`config.mk`:
```
export PLATFORM = ihp-sg13g2
export DESIGN_NAME = mem_io_cycle_fsm
export DESIGN_NICKNAME = d
export VERILOG_FILES = /design/src/rtl/mem_io_cycle_fsm.sv
export SDC_FILE = /design/constraint.sdc
export NUM_CORES = 1
export LEC_CHECK = 0
export ABC_AREA = 1
export BUFFER_PORTS_ARGS = -buffer_cell sg13g2_buf_1
export CORE_MARGIN = 22
export CORE_UTILIZATION = 30
export DETAILED_ROUTE_END_ITERATION = 6
export HOLD_SLACK_MARGIN = 0.1
export PLACE_DENSITY_LB_ADDON = 0.2
export SYNTH_ARGS = -nofsm -noshare
export SYNTH_HDL_FRONTEND = slang
export SYNTH_SLANG_ARGS = --single-unit
```
`constraint.sdc`:
```
create_clock -name clk -period 0.85 [get_ports clk]
set_input_delay 0.17 -clock clk [delete_from_list [all_inputs] [get_ports clk]]
set_output_delay 0.17 -clock clk [all_outputs]
set_load 0.01 [all_outputs]
```
`src/rtl/mem_io_cycle_fsm.sv`:
```
// mem_io_cycle_fsm: Z80 memory/IO read/write machine-cycle engine with wait states and read capture
module mem_io_cycle_fsm (
  input  logic        clk,
  input  logic        rst_L,
  input  logic        start,
  input  logic        is_write,
  input  logic        is_io,
  input  logic [15:0] addr_in,
  input  logic [7:0]  wr_data,
  input  logic [7:0]  data_in,
  input  logic        WAIT_L,
  output logic [15:0] addr_out,
  output logic [7:0]  data_out,
  output logic        drive_addr,
  output logic        drive_data,
  output logic        MREQ_L,
  output logic        IORQ_L,
  output logic        RD_L,
  output logic        WR_L,
  output logic [7:0]  rd_data,
  output logic        rd_valid,
  output logic        done,
  output logic        busy
);
  typedef enum logic [2:0] {IDLE, T1, T2, TWA, TW, T3} state_t;
  state_t state, next;
  logic [15:0] a_q;
  logic [7:0] d_q;
  logic w_q, io_q, load;
  assign load = start && (state == IDLE || state == T3);
  always_comb begin
    next = state;
    case (state)
      IDLE:    next = start ? T1 : IDLE;
      T1:      next = T2;
      T2:      next = io_q ? TWA : (WAIT_L ? T3 : TW);
      TWA, TW: next = WAIT_L ? T3 : TW;
      T3:      next = start ? T1 : IDLE;
      default: next = IDLE;
    endcase
  end
  always_ff @(posedge clk) begin
    if (!rst_L) begin
      state    <= IDLE;
      a_q      <= '0;
      d_q      <= '0;
      w_q      <= 1'b0;
      io_q     <= 1'b0;
      rd_data  <= '0;
      rd_valid <= 1'b0;
    end else begin
      state    <= next;
      rd_valid <= state == T3 && !w_q;
      if (state == T3 && !w_q) rd_data <= data_in;
      if (load) begin
        a_q  <= addr_in;
        d_q  <= wr_data;
        w_q  <= is_write;
        io_q <= is_io;
      end
    end
  end
  assign busy       = state != IDLE;
  assign done       = state == T3;
  assign drive_addr = busy;
  assign drive_data = busy && w_q;
  assign addr_out   = busy ? a_q : 16'h0000;
  assign data_out   = drive_data ? d_q : 8'h00;
  assign MREQ_L     = !(busy && !io_q);
  assign IORQ_L     = !(busy && io_q && state != T1);
  assign RD_L       = !(busy && !w_q && (!io_q || state != T1));
  assign WR_L       = !(busy && w_q && state != T1);
endmodule

```
# Word level (Yosys, flattened, before mapping)
# Index checks and enable logic that the tools add are counted.
dict set report op_classes {
  n_eq_ne 6
  n_reduce_logical 21
  mux 6
}
# cell n
set ops {}
lappend ops {{$mux W16} 1}
lappend ops {{$pmux W3 S4} 1}
lappend ops {{$logic_and A1 B1 Y1} 9}
lappend ops {{$mux W8} 1}
lappend ops {{$eq A3 B2 Y1 const B} 2}
lappend ops {{$eq A3 B3 Y1 const B} 2}
lappend ops {{$logic_not A1 Y1} 6}
lappend ops {{$reduce_or A2 Y1} 2}
lappend ops {{$eq A3 B1 Y1 const B} 1}
lappend ops {{$logic_not A3 Y1} 1}
lappend ops {{$mux W3} 1}
lappend ops {{$ne A3 B1 Y1 const B} 1}
lappend ops {{$reduce_bool A3 Y1} 1}
lappend ops {{$logic_or A1 B1 Y1} 2}
lappend ops {{$mux W1} 2}
dict set report word_totals {
  output_inout_bits 41
  wordCells 40
  inputBits 38
  reg_bits 38
}

# Depth between registers and ports, before layout
# Gate-level depths: netlist of run 1.
dict set report logic_depth {
  depth_word 4
  ltp_mapped 7
  ltp_nobuf 6
}

# Least setup slack after synthesis of run 1
# No wires, ideal clock.
dict set report synth_timing {
  path_kind {register to output}
  from {register state[2]}
  to {output port data_out[0]}
  arrival_time_ns 0.800
  slack_ns -0.120
  n_path_buf 0
  stages_incl_launch_ff 7
  t_required_ns 0.680
  path_cell_list {dfrbpq_1 nor2_2 nand2_2 inv_1 nor2_1 inv_1 nor2_1}
}
dict set report synth_via {
  elab_chain_cells 3
}
# item line
set synth_lines {}
lappend synth_lines {{start, declared} 26} ;# state_t state, next;
lappend synth_lines {{start signal, assigned} 52} ;# state <= next;
lappend synth_lines {{$reduce_bool A3 Y1} 63} ;# assign busy = state != IDLE;
lappend synth_lines {{via busy} 23} ;# output logic busy
lappend synth_lines {{$logic_and A1 B1 Y1} 66} ;# assign drive_data = busy && w_q;
lappend synth_lines {{via drive_data} 15} ;# output logic drive_data,
lappend synth_lines {{$mux W8} 68} ;# assign data_out = drive_data ? d_q : 8'h00;
lappend synth_lines {{end, declared} 13} ;# output logic [7:0] data_out,
# The timed path passes the listed nets, and every way through them passes these cells.

# Worst setup path in the final report of run 1
dict set report layout_timing {
  from {register state[0]}
  to {output port done}
}
dict set report layout_via {
  elab_chain_cells 1
}
# item line
set layout_lines {}
lappend layout_lines {{$eq A3 B3 Y1} 64} ;# assign done = state == T3;
lappend layout_lines {{end, declared} 22} ;# output logic done,
# Every way passes these cells.

==> metrics, run 1 <==
hpwl dp 6.991 mm; final hold vios 0; Final WS setup -0.2355 ns; vias in the first global route 2167; startpoint types flop; WP data required 0.68 ns; hold_buf cts 0; Worst slew margin 94.00%; DR WL Metal3 3.675 mm; Main synth FF type dfrbpq_1; Max clock buf depth 2; Critical Path Start state[0]; status finished, violations left; Worst R2R Setup Slack -0.21 ns; Most common cell on crit path buf_2; RR Endpoint a_q[5]; core area 12210 um^2; share of the synthesized area in the top cell type 49.76%; total track usage 5.235%; synthesized area per cell 12.90 um^2; Place WS -0.07476 ns; mapped cell area 3741 um^2; clk slew on worst S/H paths 0.04 ns; CTS Buf Count 9; HP Start data_in[7]; Routability Congestion 0.5156; die area 24230 um^2; CTS root buf buf_4; drt total wl 8.956 mm; Gate Count Post-Synth 290; Final ANT Viol Nets 0; Synth cell types 17; die height 155.7 um; max-slew violations 0; IO buf count 78; Worst R2R Path Depth 9; Crit-path slowest cell dfrbpq_2; wire length on Metal2 5.155 mm; I/O Pins 79; H-Tree Level Count 3; fin crit share 127.7%; leakage power 426.7 nW; Wirelength per Cell 19.81 um; DR iter-0 viols 33; Critical Path Max Stage Delay 0.21 ns; crit path time final 1.085 ns; maximum VDD drop 10.46 mV; crit path kind reg2out; number of synthesis warnings 1; Vias 1975; first-pass detailed-route iteration total 4; maxcap violations 0; Clock Skew 0.005125 ns; Arrival @ worst endpoint 0.92 ns; number of synthesized register bits 38; n_diodes 0; Yosys top cell by area dfrbpq_1; Seq/Total Area, Yosys 49.76%; initial antenna violation count 0; Least-Margin Pin Slew 0.1505 ns; TAP cells 0; setup violators final 68; largest cells by area after synthesis dfrbpq_1 50%, nand2_1 11%, inv_1 8.7%; share of cells above drive strength 1 35.62%; first-pass GRT wire length 13.75 mm; Power, Total 4.698 mW; path category of the worst min-delay check in2reg; max-fanout violation count 0; Core Rows 29; CTS tree built; maximum number of pins on one net before global-route repair 9; grt ovf 0; wire length on Metal4 125 um; fmax 0.9212 GHz; kind of end point of the critical path primary output; crit path cell chain buf_2 > nand3_1 > buf_2 > buf_1 > inv_1 > buf_2; worst skew pair latency 0.23 ns; Power Density 797.5 nW/um^2; # nets final 490; Starting Density 30.65%; layout overhead on the synthesized area 57.47%; failing checks setup timing; Hold Path Sink rd_data[7]; number of remaining DRC errors 0; Worst Hold Depth 3; die extent in x 155.7 um; unrepaired setup endpoints after global routing yes; worst-path fanout max 3; clock sink total 38; vias per cell 4.369; Worst R2R Start state[0]
[layer usage]
layer   global-route usage (%)  part of all wire (%)  vias up
Metal1                       -                     -     1172
Metal2                   13.48                    58      789
Metal3                   8.108                    41       14
Metal4                       0                   1.4        0
Metal5                       0                     0        -
[repair_timing]
item / CTS / global route
setup buffers: 12 / 8
endpoints found under the setup margin: 67 / 70
resized for setup: 118 / 31
pin swaps: 16 / 10
cloned: 0 / 0
[cell usage in the layout, fill, tap and decap left out]
master,instances
buf_1,65
inv_1,57
nor2_2,43
tiehi,38
buf_2,37
dfrbpq_1,35
nand2_1,32
nand2_2,30
nand3_1,28
nor2b_1,22
buf_8,16
buf_4,10
buf_16,7
inv_4,4
nor3_2,4
nor3_1,4
nor2b_2,4
nor2_1,3
dfrbpq_2,3
inv_2,2
o21ai_1,2
a21oi_1,2
nand2b_1,2
a21oi_2,1
and2_1,1
[cells in the mapped netlist, types with 2 or more instances]
| cell type | count |
|---|---|
| buf_4 | 2 |
| a21oi_1 | 3 |
| o21ai_1 | 2 |
| nand2_1 | 59 |
| dfrbpq_1 | 38 |
| buf_1 | 10 |
| nand2_2 | 3 |
| nand3_1 | 28 |
| nor3_1 | 8 |
| nor2b_1 | 26 |
| inv_1 | 60 |
| nand2b_1 | 2 |
| nor2_1 | 44 |
| nor2_2 | 2 |
[area by class of cell]
| cell class | count | area, um^2 |
|---|---|---|
| tie cells | 38 | 275.8 |
| multi-input cells | 178 | 1733 |
| inverters | 61 | 357.4 |
| clock buffers | 9 | 130.6 |
| fillers | 787 | 6316 |
| clock inverters | 2 | 10.89 |
| repair buffers | 126 | 1517 |
| flip-flops and latches | 38 | 1867 |
[worst max-delay path by stage]
| stage | depth (start not counted) | to |
|---|---|---|
| 6_report | 6 | done |
| 5_1_grt | 6 | done |
| 4_1_cts | 7 | addr_out[14] |
| 3_5_place_dp | 6 | rd_data[0] |
| 3_3_place_gp | 6 | rd_data[3] |
| 2_1_floorplan | 7 | w_q |
[flip-flops by register name (all words and copies together) (netlist names)]
name / flops
io_q: 1
w_q: 1
state: 3
rd_data: 8
d_q: 8
a_q: 16
rd_valid: 1
[critical path: cells and delay by family, from the launching register on]
kind	cells	cell delay [ns]
buf+inv	5	0.37
simple gates	1	0.10
flops	1	0.21
[power breakdown]
group	total [mW]	switching, mW	internal (mW)
combinational	1.24	0.552	0.684
sequential	2.64	0.0302	2.61
clock	0.818	0.422	0.395
total	4.70	1.00	3.69
[kinds of logic after synthesis]
| family | Yosys count | share of synthesized area [%] |
|---|---|---|
| AO/OA/AOI/OAI | 5 | 1.212 |
| AND/OR/NAND/NOR | 173 | 37.20 |
| flip-flops | 38 | 49.76 |
| buffers and inverters | 73 | 11.64 |
| other | 1 | 0.1940 |
[stage by stage]
stage	util [%]	cells	setup TNS, ns	hold WS [ns]	instance area, um^2
floorplan	-	327	-2.773	0.2876	4015
global placement	40.28	431	-2.109	0.2988	4917
detailed placement	40.28	431	-3.394	0.3033	4917
CTS	45.91	449	-10.52	0.1020	5605
global route	48.26	452	-17.66	0.1037	5891
finish	48.26	452	-13.16	0.1171	5891
Power figures use the tool's default switching activity.
==> run 2: changes to the inputs <==
--- a/config.mk
+++ b/config.mk
@@ -5,7 +5,6 @@
 export SDC_FILE = /design/constraint.sdc
 export NUM_CORES = 1
 export LEC_CHECK = 0
-export ABC_AREA = 1
 export BUFFER_PORTS_ARGS = -buffer_cell sg13g2_buf_1
 export CORE_MARGIN = 22
 export CORE_UTILIZATION = 30
==> run 2 against run 1 <==
- the run still ends with setup timing unresolved
- combinational power fell by 16%
- die area rose by 2.6%
- critical endpoint is now data_out[2]
- hold slack improved by 0.074 ns
- routed wire length fell by 6.7%
- critical path type unchanged
==> metrics, run 2 <==
first-pass detailed-route iteration total 4 (unchanged); number of synthesis warnings 1 (unchanged); CTS root buf buf_4; Main synth FF type dfrbpq_1; Worst Hold Depth 3 (unchanged); vias per cell 4.483 (+2.6%); grt ovf 0 (unchanged); Setup TNS Final -12.63 ns (+0.5306 ns); clock sink total 38 (unchanged); I/O Pins 79 (unchanged); Worst R2R Start state[2]; wire length on Metal4 12 um (-90%); commonest non-fill, non-tap cell in the layout and2_1; DR iter-0 viols 33 (unchanged); mapped cell area 3876 um^2 (+3.6%); number of remaining DRC errors 0 (unchanged); Final ANT Viol Nets 0 (unchanged); largest reg by FF count a_q; Max clock buf depth 2 (unchanged); status finished, violations left; unrepaired setup endpoints after global routing yes; most instantiated cells after synthesis 76 x and2_1, 38 x dfrbpq_1, 35 x mux2_1; Seq pwr share 57.7% (+1.4 points); die height 157.7 um (+1.3%); total internal power 3.721 mW (+0.74%); Yosys top cell by area dfrbpq_1; Least-Margin Pin Slew 0.1209 ns (-0.02957 ns); largest cells by area after synthesis dfrbpq_1 48%, and2_1 18%, mux2_1 16%; WP data required 0.68 ns (about the same); Worst R2R Setup Slack -0.19 ns (+0.02 ns); CTS tree built; startpoint types flop; DR WL Metal3 4.070 mm (+11%); Vias 1690 (-14%); Gate Count Post-Synth 214 (-26%); HP Start addr_in[3]; CTS Buf Count 9 (unchanged); Core Rows 29 (unchanged); worst skew pair latency 0.22 ns (about the same); crit path kind reg2out; die extent in x 157.7 um (+1.3%); Wirelength per Cell 22.16 um (+12%); max-slew violations 0 (unchanged); count leader, synth and2_1; max-fanout violation count 0 (unchanged); Synth cell types 26 (+9); RR Endpoint d_q[2]; drt total wl 8.354 mm (-6.7%); Final WS setup -0.2464 ns (-0.01087 ns); Psw 0.8441 mW (-16%); initial antenna violation count 0 (unchanged); crit path time final 1.096 ns (+0.01087 ns); number of synthesized register bits 38 (unchanged); total track usage 4.667% (-0.57 points); hold_buf cts 0 (unchanged); Hold Path Sink a_q[3]; synthesized area per cell 18.11 um^2 (+40%); maxcap violations 0 (unchanged); combinational group share of total power 22.7% (-3.6 points); Power Density 813.1 nW/um^2 (+2.0%); final hold vios 0 (unchanged); fmax 0.9121 GHz (-0.99%); path category of the worst min-delay check in2reg; IO buf count 78 (unchanged); sw frac 18.49% (-2.9 points); first-pass GRT wire length 12.36 mm (-10%); Routability Congestion 0.5223 (+1.3%); wire length on Metal2 4.270 mm (-17%); worst-path fanout max 8 (+5); fin crit share 129.0% (+1.3 points); kind of end point of the critical path primary output; n_diodes 0 (unchanged); Starting Density 31.21% (+0.56 points); Worst slew margin 95.18% (+1.2 points); TAP cells 0 (unchanged); Power, Total 4.566 mW (-2.8%); maximum VDD drop 7.329 mV (-30%); vias in the first global route 1915 (-12%); Seq/Total Area, Yosys 48.03% (-1.7 points); maximum number of pins on one net before global-route repair 9 (unchanged); Arrival @ worst endpoint 0.93 ns (about the same); biggest regs a_q: 16 flops, d_q: 8 flops, rd_data: 8 flops; Worst R2R Path Depth 7 (-2); # nets final 410 (-16%); Clock Skew 0.003953 ns (-0.001171 ns); hpwl dp 6.573 mm (-6.0%); die area 24860 um^2 (+2.6%); layout overhead on the synthesized area 44.90%; core area 12420 um^2 (+1.7%); leakage power 459.3 nW (+7.6%); share of the synthesized area in the top cell type 48.03% (-1.7 points); Place WS -0.06496 ns (+0.009801 ns); FILL cells 779 (-1.0%); number of flip-flops in the largest register 16 (unchanged); clk slew on worst S/H paths 0.04 ns (about the same); clock power share 19.6% (+2.2 points); commonest non-fill, non-tap cells in the layout 76 x and2_1, 71 x buf_1, 40 x buf_2, 38 x tiehi; H-Tree Level Count 3 (unchanged); share of cells above drive strength 1 24.67% (-11 points); setup violators final 66 (-2.9%); failing checks setup timing
## run 2: changes by cell type in the layout (fill, tap and decap cells not counted), sizes merged, moves of 3 or more
cell / previous run / this run
nor3: 8 / 5
nand2: 62 / 0
and2: 1 / 76
nor2b: 26 / 21
inv: 63 / 7
nand3: 28 / 2
mux2: 0 / 35
buf: 135 / 140
nor2: 46 / 3
## run 2: worst max path at each step
stage | to | start | slack (ns) | depth (start not counted)
final | data_out[2] | state[0] | -0.25 | 6
after global routing | data_out[2] | state[1] | -0.32 | 6
after CTS | data_out[2] | state[2] | -0.28 | 6
after detailed placement | d_q[3] | state[0] | -0.06 | 5
after global placement | data_out[6] | state[1] | -0.05 | 6
after floorplan | drive_addr | state[1] | -0.1 | 5
## run 2: cell families after synthesis
family | count (synthesis) | share of synthesized area, %
xor+xnor | 1 | 0.3745
flops | 38 | 48.03
compound gates | 5 | 1.310
other cells | 1 | 0.1873
mux | 35 | 16.39
buf+inv | 21 | 6.601
simple gates | 113 | 27.11
## run 2: final cells by class
| type | count | area [um^2] | area share, % |
|---|---|---|---|
| Timing Repair Buffer | 126 | 1444 | 25.72 |
| Inverter | 5 | 41.73 | 0.7431 |
| Clock buffer | 14 | 166.9 | 2.973 |
| Tie cell | 38 | 275.8 | 4.911 |
| Sequential cell | 38 | 1867 | 33.25 |
| Multi-Input combinational cell | 154 | 1809 | 32.21 |
| Clock inverter | 2 | 10.89 | 0.1939 |
## run 2: repair_timing
action / CTS / global route
gates resized for setup: 41 / 33
setup buffers: 6 / 5
endpoints found under the setup margin: 63 / 67
pin swaps: 4 / 3
hold endpoints to repair: 0 / 0
gates cloned: 0 / 0
## run 2: routing by layer
| metal | up-vias | global-route usage, % | part of all wire (%) |
|---|---|---|---|
| Metal1 | 1001 | - | - |
| Metal2 | 683 | 10.83 | 51 |
| Metal3 | 6 | 8.135 | 49 |
| Metal4 | 0 | 0 | 0.14 |
| Metal5 | - | 0 | 0 |
## run 2: power by group through the flow
stage | combinational (mW) | sequential (mW) | clock [mW]
2_1_floorplan | 0.545 | 2.65 | 0
3_3_place_gp | 0.761 | 2.66 | 0
5_1_grt | 1.11 | 2.64 | 1.00
4_1_cts | 0.859 | 2.63 | 0.936
3_5_place_dp | 0.767 | 2.67 | 0
6_report | 1.04 | 2.63 | 0.893
## run 2: stage by stage
stage / std cells / utilization, % / instance area (um^2) / hold slack [ns]
floorplan: 251 / - / 4222 / 0.2953
global placement: 351 / 40.01 / 4968 / 0.3689
detailed placement: 351 / 40.01 / 4968 / 0.3682
CTS: 373 / 42.99 / 5338 / 0.1760
global route: 377 / 45.22 / 5616 / 0.1682
finish: 377 / 45.22 / 5616 / 0.1913
## run 2: critical path: stages, from the launching register on
cell      delay [ns]
dfrbpq_2        0.20
nor3_2          0.11
buf_2           0.11
nor2b_2         0.04
buf_8           0.08
and2_1          0.07
buf_2           0.08
==> run 3: changes to the inputs <==
--- a/config.mk
+++ b/config.mk
@@ -11,6 +11,7 @@
 export DETAILED_ROUTE_END_ITERATION = 6
 export HOLD_SLACK_MARGIN = 0.1
 export PLACE_DENSITY_LB_ADDON = 0.2
+export REMOVE_ABC_BUFFERS = 1
 export SYNTH_ARGS = -nofsm -noshare
 export SYNTH_HDL_FRONTEND = slang
 export SYNTH_SLANG_ARGS = --single-unit
==> run 3 against run 2 <==
- the run still ends with setup timing unresolved
- clock power shrank 11%
- die area is the same
- routed wire length shrank 3.1%
- final cell count grew 0.27%
- non-clock buffer count grew 6
- count of clock-buffer cells in the layout shrank 5
- first-iteration DRC count grew 52%
- maximum frequency grew 1.4%
- core utilization shrank 0.86 points
- global-route usage shrank 0.053 points
- critical path depth shrank 1
==> metrics, run 3 (synthesized netlist as in run 2, its figures left out) <==
status finished, violations left; failing checks setup timing; number of remaining DRC errors 0 (unchanged); commonest non-fill, non-tap cell in the layout buf_1; core area 12420 um^2 (unchanged); clk slew on worst S/H paths 0.04 ns (about the same); startpoint types flop; die extent in x 157.7 um (unchanged); Routability Congestion 0.5074 (-2.9%); max-fanout violation count 0 (unchanged); GRT Metal4 Usage 0% (unchanged); Worst R2R Path Depth 7 (unchanged); post-layout instance area 5509 um^2 (-1.9%); maxcap violations 0 (unchanged); Critical Path Start state[1]; first-pass GRT wire length 12.42 mm (+0.47%); WP data required 0.68 ns (about the same); number of flip-flops in the largest register 16 (unchanged); worst skew pair latency 0.22 ns (about the same); H-Tree Level Count 3 (unchanged); maximum VDD drop 11.72 mV (+60%); Max clock buf depth 2 (unchanged); kind of end point of the critical path primary output; worst-path fanout max 6 (-2); Wirelength per Cell 21.42 um (-3.3%); Final ANT Viol Nets 0 (unchanged); CTS tree built; Starting Density 31.21% (unchanged); Core Rows 29 (unchanged); CTS Buf Count 9 (unchanged); crit path time final 1.081 ns (-0.01558 ns); leakage power 463.0 nW (+0.80%); setup violators final 67 (+1.5%); IO buf count 78 (unchanged); Clock Skew 0.003353 ns (-0.0005998 ns); I/O Pins 79 (unchanged); Least-Margin Pin Slew 0.1392 ns (+0.01824 ns); die area 24860 um^2 (unchanged); final core occ 44.36% (-0.86 points); drt total wl 8.096 mm (-3.1%); Arrival @ worst endpoint 0.91 ns (-0.02 ns); initial antenna violation count 0 (unchanged); # nets final 416 (+1.5%); Worst Hold Depth 3 (unchanged); share of cells above drive strength 1 19.31% (-5.4 points); hpwl dp 6.696 mm (+1.9%); CTS root buf buf_4; TAP cells 0 (unchanged); maximum number of pins on one net before global-route repair 9 (unchanged); vias per cell 4.574 (+2.0%); first-pass detailed-route iteration total 4 (unchanged); final hold vios 0 (unchanged); Worst slew margin 94.45% (-0.73 points); path category of the worst min-delay check in2reg; placed cell area 5010 um^2 (+0.84%); fmax 0.9253 GHz (+1.4%); n_diodes 0 (unchanged); DR iter-0 viols 50 (+52%); Vias 1729 (+2.3%); Metal2 usage 10.75% (-0.075 points); vias in the first global route 1948 (+1.7%); Power Density 783.4 nW/um^2 (-3.6%); clock sink total 38 (unchanged); HP Start wr_data[2]; layout overhead on the synthesized area 42.13%; max-slew violations 0 (unchanged); unrepaired setup endpoints after global routing yes; Worst R2R Start state[2]; commonest non-fill, non-tap cells in the layout 79 x buf_1, 76 x and2_1, 38 x tiehi, 35 x mux2_1, 35 x dfrbpq_1; largest reg by FF count a_q; Final WS setup -0.2308 ns (+0.01558 ns); global-route track usage on Metal3 8.006% (-0.13 points); grt ovf 0 (unchanged); die height 157.7 um (unchanged); FILL cells 784 (+0.64%); crit path kind reg2out; biggest regs a_q: 16 flops, d_q: 8 flops, rd_data: 8 flops; total track usage 4.614% (-0.053 points); fin crit share 127.2% (-1.8 points); busiest grt layer Metal2
run 3: cell type report:
type | count | area [um^2] | share of cell area (%)
Clock inverter | 2 | 10.89 | 0.1976
Timing Repair Buffer | 132 | 1432 | 25.99
Inverter | 5 | 27.22 | 0.4941
Multi-Input combinational cell | 154 | 1765 | 32.05
Clock buffer | 9 | 130.6 | 2.372
Tie cell | 38 | 275.8 | 5.007
Sequential cell | 38 | 1867 | 33.89
run 3: path summary, 6_finish.rpt:
check | to | slack (ns)
setup reg to reg | a_q[7] | -0.21
hold reg to reg | a_q[13] | 0.38
setup / recovery | addr_out[15] | -0.23
hold / removal | d_q[2] | 0.20
run 3: stage by stage:
stage          total power, mW  worst slack, ns  setup TNS, ns  hold slack, ns  std cells
6_report                 4.315          -0.2308         -12.59          0.1959        378
5_1_grt                  4.505          -0.3027         -17.02          0.1766        378
4_1_cts                  4.308          -0.2535         -13.38          0.1819        373
3_5_place_dp             3.420         -0.08839         -2.399          0.3717        351
3_3_place_gp             3.412         -0.06557         -1.737          0.3684        351
2_1_floorplan            3.043          -0.6005         -19.69          0.2791        235
run 3: critical path: stages (launching register included):
cell and delay, ns:
dfrbpq_2 0.20, nor3_2 0.14, buf_2 0.14, buf_8 0.09
nor2b_1 0.03, buf_2 0.08
run 3: power by group:
group	total (mW)	internal (mW)	switching, mW
logic	0.889	0.557	0.332
clock network	0.796	0.395	0.401
registers	2.63	2.59	0.0405
run 3: timing repair:
action,4_1_cts,5_1_grt
setup buffers,11,5
pin swaps,11,4
hold buffers,0,0
resized for setup,35,14
setup endpoints to repair,67,69
run 3: layer usage:
metal   routed length [um]  vias up
Metal5                   0        -
Metal4                  30        0
Metal3                3896        9
Metal2                4170      713
Metal1                   -     1007
